Note: the PDK is modified. The flow below ran on ASAP7 with modified .lib files, in which the cells' delays, pin capacitances and power were randomly rescaled. The results are therefore not those of the original ASAP7. The other PDK files (.lef, .gds, wire RC) are unchanged.

$ cat src/rtl/capture_sequencer.sv
// Capture sequencer for the OpenADC sample-clock domain.
// Turns the registered arm/trigger/offset/sample/segment/decimation settings
// into the sample FIFO write strobe and the capture status bits. It also
// measures how long the trigger stayed active after the first accepted event.
module capture_sequencer #(
    parameter int pCOUNT_W = 32,
    parameter int pSEG_W   = 16,
    parameter int pCYC_W   = 20,
    parameter int pDS_W    = 13
) (
    input  logic                adc_sampleclk,
    input  logic                reset_i,
    input  logic                cmd_arm_adc,
    input  logic                trig_in,
    input  logic                trigger_mode,
    input  logic                trigger_wait,
    input  logic                trigger_now,
    input  logic [pCOUNT_W-1:0] trigger_offset,
    input  logic [pCOUNT_W-1:0] maxsamples,
    input  logic [pDS_W-1:0]    downsample,
    input  logic [pSEG_W-1:0]   num_segments,
    input  logic [pCYC_W-1:0]   segment_cycles,
    input  logic                segment_cycle_counter_en,
    output logic                sample_en,
    output logic                capturing,
    output logic                armed,
    output logic                capture_done,
    output logic [pSEG_W-1:0]   segment_count,
    output logic [pCOUNT_W-1:0] trigger_length
);

    typedef enum logic [2:0] {
        ST_IDLE      = 3'd0,
        ST_WAIT_IDLE = 3'd1,
        ST_ARMED     = 3'd2,
        ST_OFFSET    = 3'd3,
        ST_CAPTURE   = 3'd4,
        ST_SEG_WAIT  = 3'd5,
        ST_DONE      = 3'd6
    } state_t;

    localparam logic [pSEG_W:0]   SEG_ONE_W = 1;
    localparam logic [pCOUNT_W:0] CNT_ONE_W = 1;
    localparam logic [pCYC_W:0]   CYC_ONE_W = 1;

    state_t              state_q, state_d;
    logic                trig_r_q, trig_r_d;
    logic                rearm_ok_q, rearm_ok_d;
    logic [pCOUNT_W-1:0] offset_q, offset_d;
    logic [pCOUNT_W-1:0] maxs_q, maxs_d;
    logic [pDS_W-1:0]    ds_q, ds_d;
    logic [pCOUNT_W-1:0] off_cnt_q, off_cnt_d;
    logic [pDS_W-1:0]    ds_cnt_q, ds_cnt_d;
    logic [pCOUNT_W-1:0] samp_cnt_q, samp_cnt_d;
    logic [pCYC_W-1:0]   seg_timer_q, seg_timer_d;
    logic [pSEG_W-1:0]   seg_cnt_q, seg_cnt_d;
    logic [pCOUNT_W-1:0] trig_len_q, trig_len_d;
    logic                len_run_q, len_run_d;
    logic                len_started_q, len_started_d;
    logic                sample_en_q, sample_en_d;
    logic                capturing_q, capturing_d;
    logic                armed_q, armed_d;
    logic                done_q, done_d;

    logic                trig_act;
    logic                trig_event;
    logic [pSEG_W-1:0]   seg_limit;
    logic                last_segment;
    logic                last_sample;
    logic                seg_due;
    logic                start_seg;

    assign trig_act     = trigger_mode ? trig_in : ~trig_in;
    assign trig_event   = (trig_act & ~trig_r_q) | trigger_now;
    assign seg_limit    = (num_segments == '0) ? pSEG_W'(1) : num_segments;
    assign last_segment = ({1'b0, seg_cnt_q} + SEG_ONE_W) >= {1'b0, seg_limit};
    assign last_sample  = ({1'b0, samp_cnt_q} + CNT_ONE_W) >= {1'b0, maxs_q};
    // Timer is 0 in the cycle after an event, so this fires segment_cycles after it.
    assign seg_due      = ({1'b0, seg_timer_q} + CYC_ONE_W) >= {1'b0, segment_cycles};

    // Next-state and next-output logic for the whole sequencer.
    always_comb begin
        state_d       = state_q;
        trig_r_d      = trig_act;
        rearm_ok_d    = cmd_arm_adc ? rearm_ok_q : 1'b1;
        offset_d      = offset_q;
        maxs_d        = maxs_q;
        ds_d          = ds_q;
        off_cnt_d     = off_cnt_q;
        ds_cnt_d      = ds_cnt_q;
        samp_cnt_d    = samp_cnt_q;
        seg_timer_d   = (seg_timer_q == '1) ? seg_timer_q : seg_timer_q + pCYC_W'(1);
        seg_cnt_d     = seg_cnt_q;
        trig_len_d    = trig_len_q;
        len_run_d     = len_run_q;
        len_started_d = len_started_q;
        sample_en_d   = 1'b0;
        start_seg     = 1'b0;

        // Trigger duration runs until the first inactive cycle, saturating.
        if (len_run_q) begin
            if (trig_act) begin
                trig_len_d = (trig_len_q == '1) ? trig_len_q : trig_len_q + pCOUNT_W'(1);
            end else begin
                len_run_d = 1'b0;
            end
        end

        case (state_q)
            ST_IDLE: begin
                // Arming needs a fresh arm level after reset or after the last drop.
                if (cmd_arm_adc && rearm_ok_q) begin
                    state_d       = trigger_wait ? ST_WAIT_IDLE : ST_ARMED;
                    seg_cnt_d     = '0;
                    trig_len_d    = '0;
                    len_run_d     = 1'b0;
                    len_started_d = 1'b0;
                    offset_d      = trigger_offset;
                    maxs_d        = (maxsamples == '0) ? pCOUNT_W'(1) : maxsamples;
                    ds_d          = downsample;
                end
            end
            ST_WAIT_IDLE: begin
                if (!trig_act) begin
                    state_d = ST_ARMED;
                end
            end
            ST_ARMED: begin
                if (trig_event) begin
                    start_seg = 1'b1;
                end
            end
            ST_OFFSET: begin
                if (off_cnt_q == '0) begin
                    state_d     = ST_CAPTURE;
                    sample_en_d = 1'b1;
                end else begin
                    off_cnt_d = off_cnt_q - pCOUNT_W'(1);
                end
            end
            ST_CAPTURE: begin
                if (sample_en_q) begin
                    samp_cnt_d = samp_cnt_q + pCOUNT_W'(1);
                    if (last_sample) begin
                        seg_cnt_d = seg_cnt_q + pSEG_W'(1);
                        if (last_segment) begin
                            state_d = ST_DONE;
                        end else if (segment_cycle_counter_en) begin
                            state_d = ST_SEG_WAIT;
                        end else begin
                            state_d = ST_ARMED;
                        end
                    end else begin
                        ds_cnt_d    = ds_q;
                        sample_en_d = (ds_q == '0);
                    end
                end else begin
                    ds_cnt_d    = ds_cnt_q - pDS_W'(1);
                    sample_en_d = (ds_cnt_q == pDS_W'(1));
                end
            end
            ST_SEG_WAIT: begin
                if (seg_due) begin
                    start_seg = 1'b1;
                end
            end
            ST_DONE: begin
                state_d = ST_DONE;
            end
            default: begin
                state_d = ST_IDLE;
            end
        endcase

        // A real or synthetic event starts one segment.
        if (start_seg) begin
            state_d     = (offset_q != '0) ? ST_OFFSET : ST_CAPTURE;
            off_cnt_d   = offset_q - pCOUNT_W'(1);
            samp_cnt_d  = '0;
            seg_timer_d = '0;
            sample_en_d = (offset_q == '0);
            if (!len_started_q) begin
                len_started_d = 1'b1;
                len_run_d     = trig_act;
                trig_len_d    = {{(pCOUNT_W-1){1'b0}}, trig_act};
            end
        end

        // Dropping arm abandons everything but keeps the reported results.
        if (!cmd_arm_adc) begin
            state_d     = ST_IDLE;
            sample_en_d = 1'b0;
            len_run_d   = 1'b0;
            seg_cnt_d   = seg_cnt_q;
            trig_len_d  = trig_len_q;
        end

        capturing_d = (state_d == ST_OFFSET) || (state_d == ST_CAPTURE) ||
                      (state_d == ST_SEG_WAIT);
        armed_d     = (state_d == ST_WAIT_IDLE) || (state_d == ST_ARMED);
        done_d      = (state_d == ST_DONE);
    end

    // State and registered outputs, with synchronous reset.
    always_ff @(posedge adc_sampleclk) begin
        if (reset_i) begin
            state_q       <= ST_IDLE;
            trig_r_q      <= 1'b0;
            rearm_ok_q    <= 1'b0;
            offset_q      <= '0;
            maxs_q        <= '0;
            ds_q          <= '0;
            off_cnt_q     <= '0;
            ds_cnt_q      <= '0;
            samp_cnt_q    <= '0;
            seg_timer_q   <= '0;
            seg_cnt_q     <= '0;
            trig_len_q    <= '0;
            len_run_q     <= 1'b0;
            len_started_q <= 1'b0;
            sample_en_q   <= 1'b0;
            capturing_q   <= 1'b0;
            armed_q       <= 1'b0;
            done_q        <= 1'b0;
        end else begin
            state_q       <= state_d;
            trig_r_q      <= trig_r_d;
            rearm_ok_q    <= rearm_ok_d;
            offset_q      <= offset_d;
            maxs_q        <= maxs_d;
            ds_q          <= ds_d;
            off_cnt_q     <= off_cnt_d;
            ds_cnt_q      <= ds_cnt_d;
            samp_cnt_q    <= samp_cnt_d;
            seg_timer_q   <= seg_timer_d;
            seg_cnt_q     <= seg_cnt_d;
            trig_len_q    <= trig_len_d;
            len_run_q     <= len_run_d;
            len_started_q <= len_started_d;
            sample_en_q   <= sample_en_d;
            capturing_q   <= capturing_d;
            armed_q       <= armed_d;
            done_q        <= done_d;
        end
    end

    // The strobe is suppressed in the very cycle arm drops.
    assign sample_en      = sample_en_q & cmd_arm_adc;
    assign capturing      = capturing_q;
    assign armed          = armed_q;
    assign capture_done   = done_q;
    assign segment_count  = seg_cnt_q;
    assign trigger_length = trig_len_q;

endmodule
$ cat config.mk
export PLATFORM = asap7
export DESIGN_NAME = capture_sequencer
export DESIGN_NICKNAME = d
export VERILOG_FILES = /design/src/rtl/capture_sequencer.sv
export SDC_FILE = /design/constraint.sdc
export NUM_CORES = 1
export LEC_CHECK = 0
export BUFFER_PORTS_ARGS = -buffer_cell BUFx4_ASAP7_75t_R
export CAP_MARGIN = 20
export CORE_MARGIN = 1.5
export CORE_UTILIZATION = 35
export CORNER = WC
export DETAILED_ROUTE_END_ITERATION = 10
export PLACE_DENSITY = 0.51
export SLEW_MARGIN = 20
export SYNTH_ARGS = -nofsm -noshare
export SYNTH_HDL_FRONTEND = slang
export SYNTH_SLANG_ARGS = --single-unit
export WC_NLDM_LIB_FILES = /design/modified/asap7sc7p5t_AO_RVT_SS_nldm_211120.lib /design/modified/asap7sc7p5t_INVBUF_RVT_SS_nldm_220122.lib /design/modified/asap7sc7p5t_OA_RVT_SS_nldm_211120.lib /design/modified/asap7sc7p5t_SIMPLE_RVT_SS_nldm_211120.lib /design/modified/asap7sc7p5t_SEQ_RVT_SS_nldm_220123.lib
$ cat constraint.sdc
# times in ps, capacitances in fF
create_clock -name adc_sampleclk -period 1490 [get_ports adc_sampleclk]
set_clock_uncertainty 5 [all_clocks]
set_input_delay 149 -clock adc_sampleclk [delete_from_list [all_inputs] [get_ports adc_sampleclk]]
set_output_delay 149 -clock adc_sampleclk [all_outputs]
set_load 5 [all_outputs]
$ cat asap7_excerpts/config.mk
# Some lines of asap7/config.mk
# A value set with ?= is a default, which the design's own settings replace.
export DONT_USE_CELLS          = *x1p*_ASAP7* *xp*_ASAP7*
export DONT_USE_CELLS          += SDF* ICG*
export IO_PLACER_H             ?= M4
export IO_PLACER_V             ?= M5
export PLACE_DENSITY ?= 0.60
export MIN_ROUTING_LAYER       ?= M2
export MIN_CLK_ROUTING_LAYER   ?= M4
export MAX_ROUTING_LAYER       ?= M7
$ cat asap7_excerpts/tech.lef
# Some lines of asap7/lef/asap7_tech_1x_201209.lef
LAYER M1
  TYPE ROUTING ;
  DIRECTION VERTICAL ;
  PITCH 0.036 ;
  WIDTH 0.018 ;
END M1
LAYER M2
  TYPE ROUTING ;
  DIRECTION HORIZONTAL ;
  WIDTH 0.018 ;
  PITCH 0.045 0.036 ;
END M2
LAYER M3
  TYPE ROUTING ;
  DIRECTION VERTICAL ;
  PITCH 0.036 ;
  WIDTH 0.018 ;
END M3
LAYER M4
  TYPE ROUTING ;
  DIRECTION HORIZONTAL ;
  PITCH 0.048 ;
  WIDTH 0.024 ;
END M4
LAYER M5
  TYPE ROUTING ;
  DIRECTION VERTICAL ;
  PITCH 0.048 ;
  WIDTH 0.024 ;
END M5
LAYER M6
  TYPE ROUTING ;
  DIRECTION HORIZONTAL ;
  PITCH 0.064 ;
  WIDTH 0.032 ;
END M6
LAYER M7
  TYPE ROUTING ;
  DIRECTION VERTICAL ;
  PITCH 0.064 ;
  WIDTH 0.032 ;
  TYPE ROUTING ;
  DIRECTION VERTICAL ;
END M7
# Some lines of asap7/lef/asap7sc7p5t_28_R_1x_220121a.lef
SITE asap7sc7p5t
  CLASS CORE ;
  SIZE 0.054 BY 0.270 ;
END asap7sc7p5t
$ cat asap7_excerpts/setRC.tcl
# Some lines of asap7/setRC.tcl
# kohm/um and fF/um, for estimates until the routed wires are extracted.
set_layer_rc -layer M2 -resistance 4.62311E-02 -capacitance 1.84542E-01
set_layer_rc -layer M3 -resistance 3.63251E-02 -capacitance 1.53955E-01
set_layer_rc -layer M4 -resistance 2.03083E-02 -capacitance 1.89434E-01
set_layer_rc -layer M5 -resistance 1.93005E-02 -capacitance 1.71593E-01
set_layer_rc -layer M6 -resistance 1.18619E-02 -capacitance 1.76146E-01
set_layer_rc -layer M7 -resistance 1.25311E-02 -capacitance 1.47030E-01
set_wire_rc -signal -resistance 3.23151E-02 -capacitance 1.73323E-01
set_wire_rc -clock -resistance 5.13971E-02 -capacitance 1.44549E-01
$ cat asap7_excerpts/modified/cells.lib
/* Modified .lib (not the original ASAP7 values) */
/* An excerpt, not the whole library; the values are the modified ones that the flow read. Cells:
   for some kinds of gate, the type with the most instances after synthesis of run 1. It also covers
   part of the worst setup path after layout of run 1. Some of that path's arcs have their delay
   table, with only the index points near the path's slews and loads. Of an arc's conditions, only
   those that set its delay on the path are kept. Further tables are examples, with their first few
   index points only. Units and nominal conditions, the same in each file, are given once. Other
   cells, attributes and tables are omitted. */
/* /design/modified/asap7sc7p5t_AO_RVT_SS_nldm_211120.lib (modified) */
library (asap7sc7p5t_AO_RVT_SS_nldm_211120) {
  delay_model : table_lookup;
  capacitive_load_unit (1,ff);
  leakage_power_unit : "1pW";
  time_unit : "1ps";
  voltage_unit : "1V";
  nom_voltage : 0.63;
  lu_table_template (delay_template_7x7_x1) {
    variable_1 : input_net_transition;
    variable_2 : total_output_net_capacitance;
  }
  cell (AO21x1_ASAP7_75t_R) {
    area : 0.08748;
    leakage_power () {
      value : 957.342;
    }
    pin (Y) {
      direction : output;
      function : "(A1 * A2) + (B)";
      timing () {
        related_pin : "A1";
        timing_sense : positive_unate;
        timing_type : combinational;
        cell_rise (delay_template_7x7_x1) {
          index_1 ("5, 10");
          index_2 ("0.72, 1.44");
          values ( \
            "23.0586, 27.9653", \
            "24.2386, 29.1482" \
          );
        }
      }
    }
    pin (A1) {
      direction : input;
      capacitance : 0.591682;
    }
    pin (A2) {
      direction : input;
      capacitance : 0.60749;
    }
    pin (B) {
      direction : input;
      capacitance : 0.608512;
    }
  }
}
/* /design/modified/asap7sc7p5t_INVBUF_RVT_SS_nldm_220122.lib (modified) */
library (asap7sc7p5t_INVBUF_RVT_SS_nldm_211120) {
  lu_table_template (delay_template_7x7_x1) {
    variable_1 : input_net_transition;
    variable_2 : total_output_net_capacitance;
  }
  cell (BUFx10_ASAP7_75t_R) {
    area : 0.20412;
    pin (Y) {
      direction : output;
      function : "A";
      timing () {
        related_pin : "A";
        timing_sense : positive_unate;
        timing_type : combinational;
        cell_fall (delay_template_7x7_x1) {
          index_1 ("40, 80, 160");
          index_2 ("11.52, 23.04, 46.08, 92.16");
          values ( \
            "77.9458, 89.5092, 109.11, 145.673", \
            "98.2608, 109.916, 129.687, 166.321", \
            "126.375, 138.891, 159.537, 196.184" \
          );
        }
      }
    }
    pin (A) {
      direction : input;
      capacitance : 1.41569;
    }
  }
  cell (BUFx2_ASAP7_75t_R) {
    area : 0.0729;
    leakage_power () {
      value : 810.937;
    }
    pin (Y) {
      direction : output;
      function : "A";
    }
    pin (A) {
      direction : input;
      capacitance : 0.63819;
    }
  }
  cell (INVx1_ASAP7_75t_R) {
    area : 0.04374;
    leakage_power () {
      value : 304.078;
    }
    pin (Y) {
      direction : output;
      function : "!A";
      timing () {
        related_pin : "A";
        timing_sense : negative_unate;
        timing_type : combinational;
        cell_rise (delay_template_7x7_x1) {
          index_1 ("5, 10, 20");
          index_2 ("0.72, 1.44");
          values ( \
            "12.7181, 18.7178", \
            "14.983, 21.0241", \
            "19.4688, 25.6369" \
          );
        }
      }
    }
    pin (A) {
      direction : input;
      capacitance : 0.677156;
    }
  }
}
/* /design/modified/asap7sc7p5t_OA_RVT_SS_nldm_211120.lib (modified) */
library (asap7sc7p5t_OA_RVT_SS_nldm_211120) {
  lu_table_template (delay_template_7x7_x1) {
    variable_1 : input_net_transition;
    variable_2 : total_output_net_capacitance;
  }
  power_lut_template (power_template_7x7_x1) {
    variable_1 : input_transition_time;
    variable_2 : total_output_net_capacitance;
  }
  cell (OA211x2_ASAP7_75t_R) {
    area : 0.11664;
    leakage_power () {
      value : 852.994;
    }
    pin (Y) {
      direction : output;
      function : "(A1 * B * C) + (A2 * B * C)";
      internal_power () {
        related_pin : "C";
        when : "(!A1 * A2 * B)";
        rise_power (power_template_7x7_x1) {
          index_1 ("5, 10");
          index_2 ("1.44, 2.88, 5.76");
          values ( \
            "0.116805, 0.119866, 0.124218", \
            "0.116256, 0.119326, 0.123719" \
          );
        }
      }
    }
    pin (A1) {
      direction : input;
      capacitance : 0.592799;
    }
    pin (A2) {
      direction : input;
      capacitance : 0.630638;
    }
    pin (B) {
      direction : input;
      capacitance : 0.478074;
    }
    pin (C) {
      direction : input;
      capacitance : 0.491454;
    }
  }
  cell (OAI21x1_ASAP7_75t_R) {
    area : 0.11664;
    pin (Y) {
      direction : output;
      function : "(!A1 * !A2) + (!B)";
      timing () {
        related_pin : "B";
        timing_sense : negative_unate;
        timing_type : combinational;
        when : "(!A1 * A2)";
        cell_fall (delay_template_7x7_x1) {
          index_1 ("20, 40");
          index_2 ("2.88, 5.76, 11.52, 23.04");
          values ( \
            "31.7222, 47.1836, 77.9559, 139.112", \
            "40.16, 55.7278, 86.2223, 147.161" \
          );
        }
      }
    }
    pin (A1) {
      direction : input;
      capacitance : 1.34699;
    }
    pin (A2) {
      direction : input;
      capacitance : 1.14542;
    }
    pin (B) {
      direction : input;
      capacitance : 1.5295;
    }
  }
}
/* /design/modified/asap7sc7p5t_SIMPLE_RVT_SS_nldm_211120.lib (modified) */
library (asap7sc7p5t_SIMPLE_RVT_SS_nldm_211120) {
  lu_table_template (delay_template_7x7_x1) {
    variable_1 : input_net_transition;
    variable_2 : total_output_net_capacitance;
  }
  power_lut_template (power_template_7x7_x1) {
    variable_1 : input_transition_time;
    variable_2 : total_output_net_capacitance;
  }
  cell (AND2x2_ASAP7_75t_R) {
    area : 0.08748;
    leakage_power () {
      value : 1693.85;
    }
    pin (Y) {
      direction : output;
      function : "(A * B)";
      timing () {
        related_pin : "B";
        timing_sense : positive_unate;
        timing_type : combinational;
        cell_fall (delay_template_7x7_x1) {
          index_1 ("40, 80, 160, 320");
          index_2 ("2.88, 5.76, 11.52, 23.04");
          values ( \
            "38.2406, 44.8663, 56.9921, 80.6662", \
            "47.9553, 54.8516, 67.1266, 90.7057", \
            "61.112, 68.4072, 81.0066, 104.66", \
            "78.7052, 86.625, 99.6122, 123.572" \
          );
        }
      }
    }
    pin (A) {
      direction : input;
      capacitance : 0.639919;
    }
    pin (B) {
      direction : input;
      capacitance : 0.701255;
    }
  }
  cell (MAJx2_ASAP7_75t_R) {
    area : 0.13122;
    leakage_power () {
      value : 1264.61;
    }
    pin (Y) {
      direction : output;
      function : "(A * B) + (A * C) + (B * C)";
      timing () {
        related_pin : "A";
        timing_sense : positive_unate;
        timing_type : combinational;
        cell_rise (delay_template_7x7_x1) {
          index_1 ("5, 10");
          index_2 ("1.44, 2.88");
          values ( \
            "28.2219, 33.4636", \
            "29.5795, 34.8066" \
          );
        }
      }
    }
    pin (A) {
      direction : input;
      capacitance : 0.728203;
    }
    pin (B) {
      direction : input;
      capacitance : 1.37056;
    }
    pin (C) {
      direction : input;
      capacitance : 1.15623;
    }
  }
  cell (NAND2x1_ASAP7_75t_R) {
    area : 0.08748;
    leakage_power () {
      value : 693.532;
    }
    pin (Y) {
      direction : output;
      function : "(!A) + (!B)";
      timing () {
        related_pin : "A";
        timing_sense : negative_unate;
        timing_type : combinational;
        cell_rise (delay_template_7x7_x1) {
          index_1 ("5, 10");
          index_2 ("0.72, 1.44, 2.88");
          values ( \
            "16.1529, 21.2748, 31.3027", \
            "17.9272, 23.0931, 33.1626" \
          );
        }
      }
      internal_power () {
        related_pin : "B";
        rise_power (power_template_7x7_x1) {
          index_1 ("5, 10, 20");
          index_2 ("0.72, 1.44, 2.88");
          values ( \
            "0.0913521, 0.0942094, 0.096288", \
            "0.0876002, 0.091178, 0.093656", \
            "0.0846868, 0.0866167, 0.0902293" \
          );
        }
      }
    }
    pin (A) {
      direction : input;
      capacitance : 1.31336;
    }
    pin (B) {
      direction : input;
      capacitance : 1.31271;
    }
  }
  cell (NOR2x1_ASAP7_75t_R) {
    area : 0.08748;
    leakage_power () {
      value : 1082.02;
    }
    pin (Y) {
      direction : output;
      function : "(!A * !B)";
      timing () {
        related_pin : "A";
        timing_sense : negative_unate;
        timing_type : combinational;
        cell_rise (delay_template_7x7_x1) {
          index_1 ("80, 160");
          index_2 ("1.44, 2.88, 5.76");
          values ( \
            "39.7546, 53.4223, 77.2432", \
            "47.9684, 65.9283, 95.4089" \
          );
        }
      }
    }
    pin (A) {
      direction : input;
      capacitance : 0.883793;
    }
    pin (B) {
      direction : input;
      capacitance : 0.898315;
    }
  }
  cell (OR3x1_ASAP7_75t_R) {
    area : 0.08748;
    leakage_power () {
      value : 949.375;
    }
    pin (Y) {
      direction : output;
      function : "(A) + (B) + (C)";
      timing () {
        related_pin : "A";
        timing_sense : positive_unate;
        timing_type : combinational;
        cell_fall (delay_template_7x7_x1) {
          index_1 ("80, 160");
          index_2 ("5.76, 11.52");
          values ( \
            "101.513, 134.161", \
            "117.17, 150.498" \
          );
        }
      }
    }
    pin (A) {
      direction : input;
      capacitance : 0.52172;
    }
    pin (B) {
      direction : input;
      capacitance : 0.485358;
    }
    pin (C) {
      direction : input;
      capacitance : 0.485853;
    }
  }
  cell (XNOR2x2_ASAP7_75t_R) {
    area : 0.16038;
    leakage_power () {
      value : 1246.38;
    }
    pin (Y) {
      direction : output;
      function : "(A * B) + (!A * !B)";
    }
    pin (A) {
      direction : input;
      capacitance : 1.13676;
    }
    pin (B) {
      direction : input;
      capacitance : 1.08208;
    }
  }
  cell (XOR2x2_ASAP7_75t_R) {
    area : 0.16038;
    pin (Y) {
      direction : output;
      function : "(A * !B) + (!A * B)";
      timing () {
        related_pin : "B";
        timing_sense : negative_unate;
        timing_type : combinational;
        when : "A";
        cell_rise (delay_template_7x7_x1) {
          index_1 ("40, 80, 160, 320");
          index_2 ("1.44, 2.88, 5.76");
          values ( \
            "94.6946, 104.122, 120.423", \
            "110.344, 119.748, 136.076", \
            "132.477, 141.987, 158.288", \
            "162.636, 172.138, 188.535" \
          );
        }
      }
    }
    pin (A) {
      direction : input;
      capacitance : 1.06754;
    }
    pin (B) {
      direction : input;
      capacitance : 1.13546;
    }
  }
}
/* /design/modified/asap7sc7p5t_SEQ_RVT_SS_nldm_220123.lib (modified) */
library (asap7sc7p5t_SEQ_RVT_SS_nldm_220123) {
  lu_table_template (delay_template_7x7) {
    variable_1 : input_net_transition;
    variable_2 : total_output_net_capacitance;
  }
  power_lut_template (passive_power_template_7x1) {
    variable_1 : input_transition_time;
  }
  cell (DFFHQNx1_ASAP7_75t_R) {
    area : 0.2916;
    leakage_power () {
      value : 1983.39;
    }
    pin (QN) {
      direction : output;
      function : "IQN";
      timing () {
        related_pin : "CLK";
        timing_sense : non_unate;
        timing_type : rising_edge;
        cell_fall (delay_template_7x7) {
          index_1 ("40, 80");
          index_2 ("2.88, 5.76");
          values ( \
            "161.068, 190.986", \
            "177.749, 207.664" \
          );
        }
      }
    }
    pin (CLK) {
      direction : input;
      capacitance : 0.460037;
      internal_power () {
        when : "(!D * !QN)";
        fall_power (passive_power_template_7x1) {
          index_1 ("5, 10");
          values ( \
            "0.306885, 0.305455" \
          );
        }
      }
    }
    pin (D) {
      direction : input;
      capacitance : 0.540468;
    }
    ff (IQN,IQNN) {
      clocked_on : "CLK";
      next_state : "!D";
    }
  }
}
The following results are with the modified .lib, not the original.
# Cells and area after synthesis of run 1, for the excerpt's cell types
[synth_cell_usage]
columns = ["lib_cell", "n", "total_area_um2"]
rows = [
  ["DFFHQNx1", 233, 67.943],
  ["NAND2x1", 143, 12.510],
  ["OA211x2", 140, 16.330],
  ["INVx1", 139, 6.080],
  ["AO21x1", 105, 9.185],
  ["OR3x1", 102, 8.923],
  ["AND2x2", 88, 7.698],
  ["BUFx2", 85, 6.196],
  ["NOR2x1", 58, 5.074],
  ["XNOR2x2", 55, 8.821],
  ["OAI21x1", 50, 5.832],
  ["XOR2x2", 30, 4.811],
  ["MAJx2", 9, 1.181],
  ["other types (31)", 523, 60.740],
  ["total", 1760, 221.324],
]

# Cell delays on the worst setup path of the routed design of run 1
# With extracted wires. A load is pins plus wire; the timer also models wire resistance, so a delay can differ from the table's value at that load.
[layout_path_start]
path_kind = "register to register"
launch_clk_at_ps = 222.4
[layout_path_arcs]
columns = ["lib_cell", "arc", "edges", "input_wire_delay_ps", "input_slew_ps", "output_load_fF", "cell_delay_ps"]
rows = [
  ["DFFHQNx1", "CLK->QN", "rise->fall", 0.0, 41.5, 5.16, 185.1],
  ["OR4x1", "A->Y", "fall->fall", 0.3, 123.9, 7.37, 133.3],
  ["OR3x1", "A->Y", "fall->fall", 1.3, 106.4, 9.68, 128.2],
  ["NOR2x1", "A->Y", "fall->rise", 1.1, 129.0, 5.43, 85.0],
  ["OAI22x1", "B1->Y", "rise->fall", 0.5, 119.4, 4.09, 65.8],
  ["XOR2x2", "B->Y", "fall->rise", 0.3, 99.5, 0.67, 110.7],
  ["AND5x1", "B->Y", "rise->rise", 0.0, 26.9, 2.30, 58.2],
  ["OAI21x1", "B->Y", "rise->fall", 0.1, 39.7, 9.06, 72.6],
  ["AND3x2", "B->Y", "fall->fall", 1.0, 117.4, 20.57, 82.7],
  ["BUFx10", "A->Y", "fall->fall", 1.2, 102.2, 35.30, 122.4],
  ["AND2x2", "B->Y", "fall->fall", 11.2, 93.5, 8.46, 61.7],
  ["BUFx10", "A->Y", "fall->fall", 0.5, 48.6, 15.77, 83.7],
  ["BUFx8", "A->Y", "fall->fall", 2.5, 49.6, 14.78, 92.5],
  ["OA211x2", "B->Y", "fall->fall", 11.0, 65.1, 0.83, 87.3],
]
[layout_path_end]
arrival_time_ps = 1622.8
required_ps = 1709.9
slack_ps = 87.0

The following results are with the modified .lib, not the original.
==> results.json, run 1 <==
{
  "via_per_inst": 7.808,
  "yosysSeqAreaShare_pct": 30.70,
  "ys_warn_count": 1,
  "maxSlewViolCount": 0,
  "clkLatencyLatePin_ps": 223,
  "path_common_cell": "BUFx10",
  "cts.clk_slew.worst_paths_ps": 42,
  "worstPathCellList": "OR4x1, OR3x1, NOR2x1, OAI22x1, XOR2x2, AND5x1, OAI21x1, AND3x2, BUFx10, AND2x2, BUFx10, BUFx8, OA211x2",
  "fin_crit_sh_pct": 94.16,
  "max_stage_delay_ps": 185,
  "max_freq_mhz": 712.8,
  "place_area_um2": 239.8,
  "swShare_pct": 37.80,
  "num_rows": 92,
  "syn2layout_area_growth_pct": 13.49,
  "ant_nets": 0,
  "wirelength_mm": 5.396,
  "power_leakage_uw": 1.942,
  "peakVddDrop_mv": 0.4991,
  "grt_pass1_vias": 15150,
  "setup.worst_path.end_class": "register",
  "drive_gt1_share_pct": 40.39,
  "hold_depth": 2,
  "cts-root-buf": "BUFx8",
  "io_pins": 173,
  "powerDensity_nw_per_um2": 1105,
  "wl_per_cell_um": 2.484,
  "fin_crit_ps": 1403,
  "worstMarginPinSlew_ps": 239.0,
  "drt_iter0_drc": 388,
  "status": "finished clean",
  "avgSynthCellArea_um2": 0.1258,
  "finalSetupViolCount": 0,
  "hp-class": "input pin to register",
  "start_util_pct": 35.48,
  "dp_slack_ps": 141.2,
  "cts_max_path_buffers": 3,
  "cts_made_buffers": 15,
  "vias": 16960,
  "synthCells": 1760,
  "fp.dieArea_um2": 792.2,
  "setup_slack_ps": 87.05,
  "tns_ps": 0,
  "synthDistinctLibCells": 44,
  "place.gp.congestion": 0.5529,
  "relSlewSlack_pct": 25.30,
  "die_w_um": 28.15,
  "min_to": "segment_count[7]",
  "crit_slowest_cell": "DFFHQNx1",
  "num-nets-final": 2053,
  "drc_errors": 0,
  "n_antenna_cell": 0,
  "hp-start": "reset_i",
  "synthArstFlopShare_pct": 0,
  "grt_max_degree": 49,
  "grt_pass1_wl_mm": 8.222,
  "ys_ff_latch": 233,
  "holdWs_ps": 20.95,
  "coreArea_um2": 623.7,
  "die_h_um": 28.15,
  "cp_max_fo": 38,
  "cts_tree": "done",
  "syn_nets": 1881,
  "multiInputGateArea_um2": 138.9,
  "path_class": "register to register",
  "pwr-share-clk_pct": 35.9,
  "r2r_start": "seg_timer_q[0]",
  "cts_num_sinks": 233,
  "maxCapViolations": 0,
  "synthFlopType": "DFFHQNx1",
  "fin_area_um2": 251.2,
  "hpwl_mm": 4.017,
  "cts_setup_buffers": 0,
  "worstPathRequired_ps": 1710,
  "syn_area_um2": 221.3,
  "seqPwrFrac_pct": 39.7,
  "htree_levels": 1,
  "start_kind": "register",
  "regToRegEndpoint": "seg_timer_q[1]",
  "drt_pass1_iterations": 4,
  "port_buffers": 172,
  "finalHoldViolations": 0,
  "combPwrFrac_pct": 24.4,
  "reg2reg_slack_ps": 87,
  "rsz0062_at_grt": "false",
  "track_usage_pct": 7.839,
  "reg2regPathDepth": 13,
  "final_util_pct": 40.27,
  "final-seq-area_um2": 67.94,
  "fillerInstances": 2977,
  "cp.arrival_ps": 1623,
  "p_sw_uw": 104.9,
  "overflow": 0,
  "internal-power_uw": 170.8
}
==> sequential cells by signal, indices dropped and copies added (netlist names) <==
name	flops
armed	1
capture_done	1
capturing	1
ds_cnt_q	13
ds_q	13
len_run_q	1
len_started_q	1
maxs_q	32
off_cnt_q	32
offset_q	32
rearm_ok_q	1
samp_cnt_q	32
sample_en_q	1
seg_timer_q	20
segment_count	16
state_q	3
trig_r_q	1
trigger_length	32
==> layout make-up <==
| type | instances | share of cell area, % |
|---|---|---|
| clock buffer | 18 | 1.950 |
| timing repair buffer | 263 | 10.00 |
| inverter | 139 | 2.444 |
| multi-input combinational | 1280 | 55.29 |
| sequential | 233 | 27.05 |
| tap | 231 | 2.682 |
| clock inverter | 8 | 0.5863 |
==> synth_stat cells, types with 9 or more instances <==
master	instances	share of area (%)
DFFHQNx1	233	31
NAND2x1	143	5.7
OA211x2	140	7.4
INVx1	139	2.7
AO21x1	105	4.2
OR3x1	102	4.0
AND2x2	88	3.5
AND3x1	87	3.4
BUFx2	85	2.8
OA21x2	81	3.7
NOR2x1	58	2.3
XNOR2x2	55	4.0
OR2x2	54	2.1
OAI21x1	50	2.6
OR4x1	46	2.1
AOI21x1	34	1.8
XOR2x2	30	2.2
AND4x1	27	1.2
BUFx3	21	0.83
OR5x1	19	1.0
AO32x1	15	0.79
NOR3x1	15	1.1
AND5x1	14	0.74
AO221x1	12	0.79
AO22x1	12	0.71
AOI211x1	12	0.95
OA31x2	12	1.2
OAI22x1	11	0.72
MAJx2	9	0.53
==> critical path, delay by kind of cell, from the launching register on <==
family / cells / cell delay, ps
AND/OR/NAND/NOR: 6 / 549
flip-flops: 1 / 185
XOR/XNOR: 1 / 111
buffers and inverters: 3 / 299
AO/OA/AOI/OAI: 3 / 226
==> cell usage in the layout, fill, tap and decap left out, types with 11 or more instances in the layout <==
master and count:
XNOR2x2 55, OR2x2 54, DFFHQNx1 233, NOR3x1 15
BUFx16f 12, BUFx2 73, BUFx4 172, AO22x1 12
NAND2x1 143, AOI21x1 34, XOR2x2 30, OA31x2 12
AND3x1 87, AO221x1 12, OA21x2 81, OR3x1 102
AO21x1 105, OA211x2 140, AND5x1 14, AO32x1 15
OAI21x1 50, OR5x1 19, NOR2x1 58, OR4x1 46
AND4x1 27, AOI211x1 12, AND2x2 88, OAI22x1 11
INVx1 137
==> worst max path at each step <==
stage,from,end,cells past startpoint
2_1_floorplan,seg_timer_q[0],trigger_length[11],15
3_3_place_gp,seg_timer_q[0],off_cnt_q[9],14
3_5_place_dp,seg_timer_q[0],off_cnt_q[5],14
4_1_cts,seg_timer_q[0],off_cnt_q[19],14
5_1_grt,seg_timer_q[0],seg_timer_q[1],13
6_report,seg_timer_q[0],seg_timer_q[1],13
==> per-layer routing <==
metal	track usage, %	up-vias	routed length, um
M7	0	-	0
M6	0	0	0
M5	1.365	0	147
M4	1.820	118	367
M3	15.17	734	2494
M2	19.76	9449	2387
M1	-	6659	-
==> what timing repair did <==
action | CTS | global route
endpoints found under the hold margin | 58 | 1
hold buffers | 58 | 1
gates resized for setup | 0 | 0
==> cells by family (layout without fill, tap and decap cells) <==
| kind of cell | after synthesis | in the layout | share of synthesized area (%) |
|---|---|---|---|
| fa+ha+maj | 9 | 9 | 0.5336 |
| xor+xnor | 88 | 88 | 6.397 |
| buf+inv | 247 | 428 | 6.561 |
| compound gates | 519 | 519 | 27.83 |
| flops | 233 | 233 | 30.70 |
| simple gates | 664 | 664 | 27.98 |
==> stage by stage <==
step                      instances  total power (uW)
after floorplan                1760             166.4
after global placement         2081             180.2
after detailed placement       2081             180.2
after CTS                      2165             280.2
after global routing           2172             288.5
final                          2172             277.6
==> power by group through the flow <==
stage | Combinational [uW] | Sequential, uW | Clock [uW]
floorplan | 53.2 | 113 | 0
global placement | 65.5 | 115 | 0
detailed placement | 65.6 | 115 | 0
CTS | 67.5 | 110 | 102
global route | 71.0 | 111 | 107
finish | 67.6 | 110 | 99.7
(Power assumes the default switching activity.)
==> run 2, diff against run 1 <==
--- a/config.mk
+++ b/config.mk
@@ -7,11 +7,11 @@
 export LEC_CHECK = 0
 export BUFFER_PORTS_ARGS = -buffer_cell BUFx4_ASAP7_75t_R
 export CAP_MARGIN = 20
-export CORE_MARGIN = 1.5
 export CORE_UTILIZATION = 35
 export CORNER = WC
 export DETAILED_ROUTE_END_ITERATION = 10
 export PLACE_DENSITY = 0.51
+export RECOVER_POWER = 50
 export SLEW_MARGIN = 20
 export SYNTH_ARGS = -nofsm -noshare
 export SYNTH_HDL_FRONTEND = slang
The following results are with the modified .lib, not the original.
==> run 2 against run 1 <==
The run now ends with slew limit unresolved. Worst hold slack better by 15 ps. Combinational power up 1%. Sequential share of layout area increased by 0.057 points. Die area fell by 7.0%. Setup slack improved by 0.34 ps. Global-route usage up 0.62 points. Clock-buffer cell count up 1. Flip-flop and latch count stayed put. Cell area down 0.21%. Utilization down 0.084 points. Critical path depth is 1 higher. Highest routed layer is now M7.
==> results.json, run 2 (synthesis results as in run 1) <==
{
  "status": "finished with violations",
  "violations": "slew limit",
  "clkLatencyLatePin_ps": 220,
  "critPathBufInv": 1,
  "setup.worst_path.end_class": "register",
  "coreArea_um2": 623.7,
  "cts_made_buffers": 15,
  "tns_ps": 0,
  "grt_max_degree": 60,
  "max_stage_delay_ps": 170,
  "power.total_uw": 272.0,
  "place.gp.congestion": 0.5627,
  "cp_max_fo": 22,
  "fin_crit_sh_pct": 94.14,
  "worstPathRequired_ps": 1653,
  "syn2layout_area_growth_pct": 13.25,
  "max_freq_mhz": 713.0,
  "maxSlewViolCount": 280,
  "num_rows": 92,
  "powerDensity_nw_per_um2": 1085,
  "n_antenna_cell": 0,
  "relSlewSlack_pct": -140.8,
  "htree_levels": 1,
  "worstPathCellList": "OR4x1, OR3x1, NOR2x1, OAI22x1, XOR2x2, AND5x1, OA21x2, OR3x1, BUFx5, AND2x2, OA21x2, AND5x1, OR3x1, OA211x2",
  "hold_depth": 3,
  "cts-root-buf": "BUFx8",
  "finalHoldViolations": 0,
  "path_depth": 14,
  "drt_pass1_iterations": 4,
  "die_h_um": 27.15,
  "vias": 16790,
  "start_util_pct": 35.48,
  "via_per_inst": 7.709,
  "wl_per_cell_um": 2.437,
  "grt_pass1_wl_mm": 8.187,
  "final_cells": 2178,
  "hp-class": "input pin to register",
  "drt_iter0_drc": 434,
  "fp.dieArea_um2": 736.9,
  "peakVddDrop_mv": 0.5196,
  "grt_pass1_vias": 15360,
  "path_common_cell": "OR3x1",
  "start_kind": "register",
  "worstMarginPinSlew_ps": 770.6,
  "cp.arrival_ps": 1566,
  "path_class": "register to register",
  "rsz0062_at_grt": "false",
  "track_usage_pct": 8.461,
  "critical_path.top_delay_family": "simple AND/OR/NAND/NOR gates",
  "layout_commonest_cell": "DFFHQNx1",
  "hpwl_mm": 4.000,
  "power_leakage_uw": 1.935,
  "drive_gt1_share_pct": 40.47,
  "finalSetupViolCount": 0,
  "wirelength_mm": 5.308,
  "cts_tree": "done",
  "drc_errors": 0,
  "holdWs_ps": 35.94,
  "cts.clk_slew.worst_paths_ps": 39,
  "port_buffers": 172,
  "crit_slowest_cell": "DFFHQNx1",
  "maxCapViolations": 0,
  "cts_max_path_buffers": 3,
  "cts_num_sinks": 233,
  "io_pins": 173,
  "die_w_um": 27.15,
  "fillerInstances": 3089,
  "dp.cells": 2090,
  "fin_crit_ps": 1403,
  "num-nets-final": 2062,
  "ant_nets": 0,
  "final_cell_mix": "233 x DFFHQNx1, 171 x BUFx4, 143 x NAND2x1, 140 x OA211x2, 139 x INVx1",
  "overflow": 0,
  "reg2regPathDepth": 14
}
## run 2: routing by layer
layer	vias up	wire length (um)	GRT usage, %
M2	9284	2316	21.13
M7	-	1	0
M1	6672	-	-
M4	125	322	1.737
M6	2	0	0
M5	2	153	1.587
M3	705	2515	16.67
## run 2: area by class of cell
type | count | area, um^2 | share of cell area [%]
multi-input combinational | 1280 | 138.9 | 55.40
sequential | 233 | 67.94 | 27.11
timing repair buffer | 272 | 25.28 | 10.09
tap | 231 | 6.736 | 2.687
inverter | 139 | 6.080 | 2.426
clock buffer | 19 | 4.943 | 1.972
clock inverter | 4 | 0.8019 | 0.3199
## run 2: per-stage QoR
step	setup WS, ps	instance area (um^2)	util [%]
after global placement	132.8	240.3	38.52
after global routing	49.21	250.6	40.18
after CTS	94.51	250.4	40.15
after floorplan	301.2	221.3	-
after detailed placement	109.5	240.4	38.55
final	87.38	250.6	40.18
## run 2: timing repair
item	CTS	global route
hold endpoints to repair	58	1
setup buffers	0	0
resized for setup	0	0
hold buffers	58	1
## run 2: report_power, final
group	internal [uW]	switching (uW)
clock network	36.7	56.6
registers	103	6.83
logic	30.1	36.7
## run 2: tightest hold or removal path, delay by kind of cell
family | cells | cell delay, ps
buffers and inverters | 1 | 76
AO/OA/AOI/OAI | 1 | 42
AND/OR/NAND/NOR | 1 | 24
## run 2: final timing paths
path,startpoint,to,slack [ps]
max,seg_timer_q[2],off_cnt_q[23],87
min,cmd_arm_adc,trigger_length[0],36
max reg2reg,seg_timer_q[2],off_cnt_q[23],87
min reg2reg,trigger_length[31],trigger_length[31],129
==> run 3, diff against run 2 <==
--- a/config.mk
+++ b/config.mk
@@ -7,10 +7,12 @@
 export LEC_CHECK = 0
 export BUFFER_PORTS_ARGS = -buffer_cell BUFx4_ASAP7_75t_R
 export CAP_MARGIN = 20
+export CELL_PAD_IN_SITES_DETAIL_PLACEMENT = 0
+export CELL_PAD_IN_SITES_GLOBAL_PLACEMENT = 1
 export CORE_UTILIZATION = 35
 export CORNER = WC
 export DETAILED_ROUTE_END_ITERATION = 10
-export PLACE_DENSITY = 0.51
+export PLACE_DENSITY = 0.61
 export RECOVER_POWER = 50
 export SLEW_MARGIN = 20
 export SYNTH_ARGS = -nofsm -noshare
The following results are with the modified .lib, not the original.
==> run 3 against run 2 <==
The run still ends with slew limit unresolved. Clock power decreased by 2%. Cell count fell by 0.83%. Global-route usage rose by 0.077 points. Critical path depth unchanged. Clock-buffer cell count rose by 2. Total power decreased by 0.94%. Cell area fell by 0.61%. Wire length is 2.0% higher. Utilization down 0.25 points. Via count up 0.78%. Critical endpoint is now off_cnt_q[24]. Largest cell class unchanged.
==> results.json, run 3 (synthesis results as in run 1) <==
{
  "status": "finished with violations",
  "violations": "slew limit",
  "overflow": 0,
  "rsz0062_at_grt": "false",
  "tns_ps": 0,
  "num_rows": 92,
  "cts_tree": "done",
  "power_leakage_uw": 1.926,
  "cts_max_path_buffers": 3,
  "wl_per_cell_um": 2.507,
  "maxCapViolations": 0,
  "fin_crit_ps": 1389,
  "finalHoldViolations": 0,
  "worstMarginPinSlew_ps": 351.1,
  "fp.dieArea_um2": 736.9,
  "grt_pass1_vias": 15160,
  "drt-m2-wl_mm": 2.313,
  "vias": 16920,
  "ant_nets": 0,
  "place.gp.congestion": 0.5702,
  "power.total_uw": 269.5,
  "r2r_start": "seg_timer_q[0]",
  "via_per_inst": 7.834,
  "drt_pass1_iterations": 5,
  "fin_crit_sh_pct": 93.21,
  "setup.worst_path.end_class": "register",
  "min_to": "off_cnt_q[20]",
  "routed-wl-m4_um": 390,
  "clkLatencyLatePin_ps": 213,
  "start_util_pct": 35.48,
  "hold_depth": 2,
  "cts-root-buf": "BUFx8",
  "num-nets-final": 2043,
  "dp.cells": 2088,
  "cp.arrival_ps": 1552,
  "drt_iter0_drc": 389,
  "start_kind": "register",
  "final_util_pct": 39.94,
  "cp_max_fo": 16,
  "reg2regPathDepth": 14,
  "reg2reg_slack_ps": 101,
  "wirelength_mm": 5.415,
  "track_usage_pct": 8.538,
  "cts_resized": 0,
  "max_freq_mhz": 720.1,
  "drive_gt1_share_pct": 39.97,
  "hp-class": "input pin to register",
  "n_antenna_cell": 0,
  "drc_errors": 0,
  "grt_pass1_wl_mm": 8.201,
  "cts.clk_slew.worst_paths_ps": 41,
  "hp-start": "reset_i",
  "hpwl_mm": 4.053,
  "path_class": "register to register",
  "maxSlewViolCount": 44,
  "port_buffers": 172,
  "peakVddDrop_mv": 0.5536,
  "finalSetupViolCount": 0,
  "io_pins": 173,
  "relSlewSlack_pct": -9.715,
  "cts_num_sinks": 233,
  "crit_path_start": "seg_timer_q[0]",
  "final_cell_mix": "233 x DFFHQNx1, 172 x BUFx4, 143 x NAND2x1, 140 x OA211x2, 138 x INVx1",
  "htree_levels": 1,
  "cts_setup_buffers": 0,
  "die_w_um": 27.15,
  "die_h_um": 27.15,
  "route.m3.wl_mm": 2.588,
  "final_cells": 2160,
  "worstPathRequired_ps": 1653,
  "layout_commonest_cell": "DFFHQNx1",
  "coreArea_um2": 623.7,
  "regToRegEndpoint": "off_cnt_q[24]",
  "powerDensity_nw_per_um2": 1082,
  "syn2layout_area_growth_pct": 12.56,
  "grt_max_degree": 56,
  "cts_made_buffers": 14
}
[run 3: what timing repair did]
| action | CTS | global route |
|---|---|---|
| hold endpoints to repair | 12 | 27 |
| endpoints found under the setup margin | 0 | 0 |
| hold buffers | 12 | 27 |
[run 3: critical path, stage by stage, from the launching register on]
cell	delay (ps)
DFFHQNx1	187
OR4x1	134
OR3x1	127
NOR2x1	83
OAI22x1	65
XOR2x2	110
AND5x1	58
OA21x2	90
OR3x1	83
BUFx5	115
AND2x2	44
OA21x2	66
AND5x1	71
XOR2x2	77
AOI21x1	19
[run 3: power breakdown]
part	switching, uW	leakage (uW)	total (uW)	internal (uW)
Clock	54.8	0.0476	91.5	36.7
Combinational	36.7	1.50	67.7	29.5
Sequential	6.95	0.379	110	103
[run 3: how the worst max path moves through the flow]
| stage | slack [ps] | to | cells past startpoint |
|---|---|---|---|
| after global placement | 142 | off_cnt_q[24] | 14 |
| final | 101 | off_cnt_q[24] | 14 |
| after CTS | 105 | off_cnt_q[24] | 14 |
| after floorplan | 301 | trigger_length[11] | 15 |
| after global routing | 52 | off_cnt_q[24] | 14 |
| after detailed placement | 124 | off_cnt_q[24] | 14 |
[run 3: through the flow]
stage / worst slack [ps] / hold WS (ps) / cell area [um^2]
3_3_place_gp: 142.2 / 121.9 / 239.7
6_report: 101.2 / 8.454 / 249.1
4_1_cts: 105.1 / 0.03841 / 246.3
5_1_grt: 51.52 / 0.1572 / 249.1
3_5_place_dp: 124.1 / 124.8 / 240.1
2_1_floorplan: 301.2 / 115.6 / 221.3
[run 3: metal layers]
metal	GRT usage, %	share of wire [%]	vias to the layer above
M1	-	-	6635
M2	20.81	43	9444
M3	17.08	48	724
M4	2.182	7.2	118
M5	1.381	2.3	0
M6	0	0	0
M7	0	0	-
[run 3: layout make-up]
type | instances | area [um^2]
clock inverter | 2 | 0.1895
tap | 231 | 6.736
fill | 3110 | 374.6
clock buffer | 21 | 5.118
sequential | 233 | 67.94
inverter | 139 | 6.124
multi-input combinational | 1280 | 138.9
timing repair buffer | 254 | 24.14
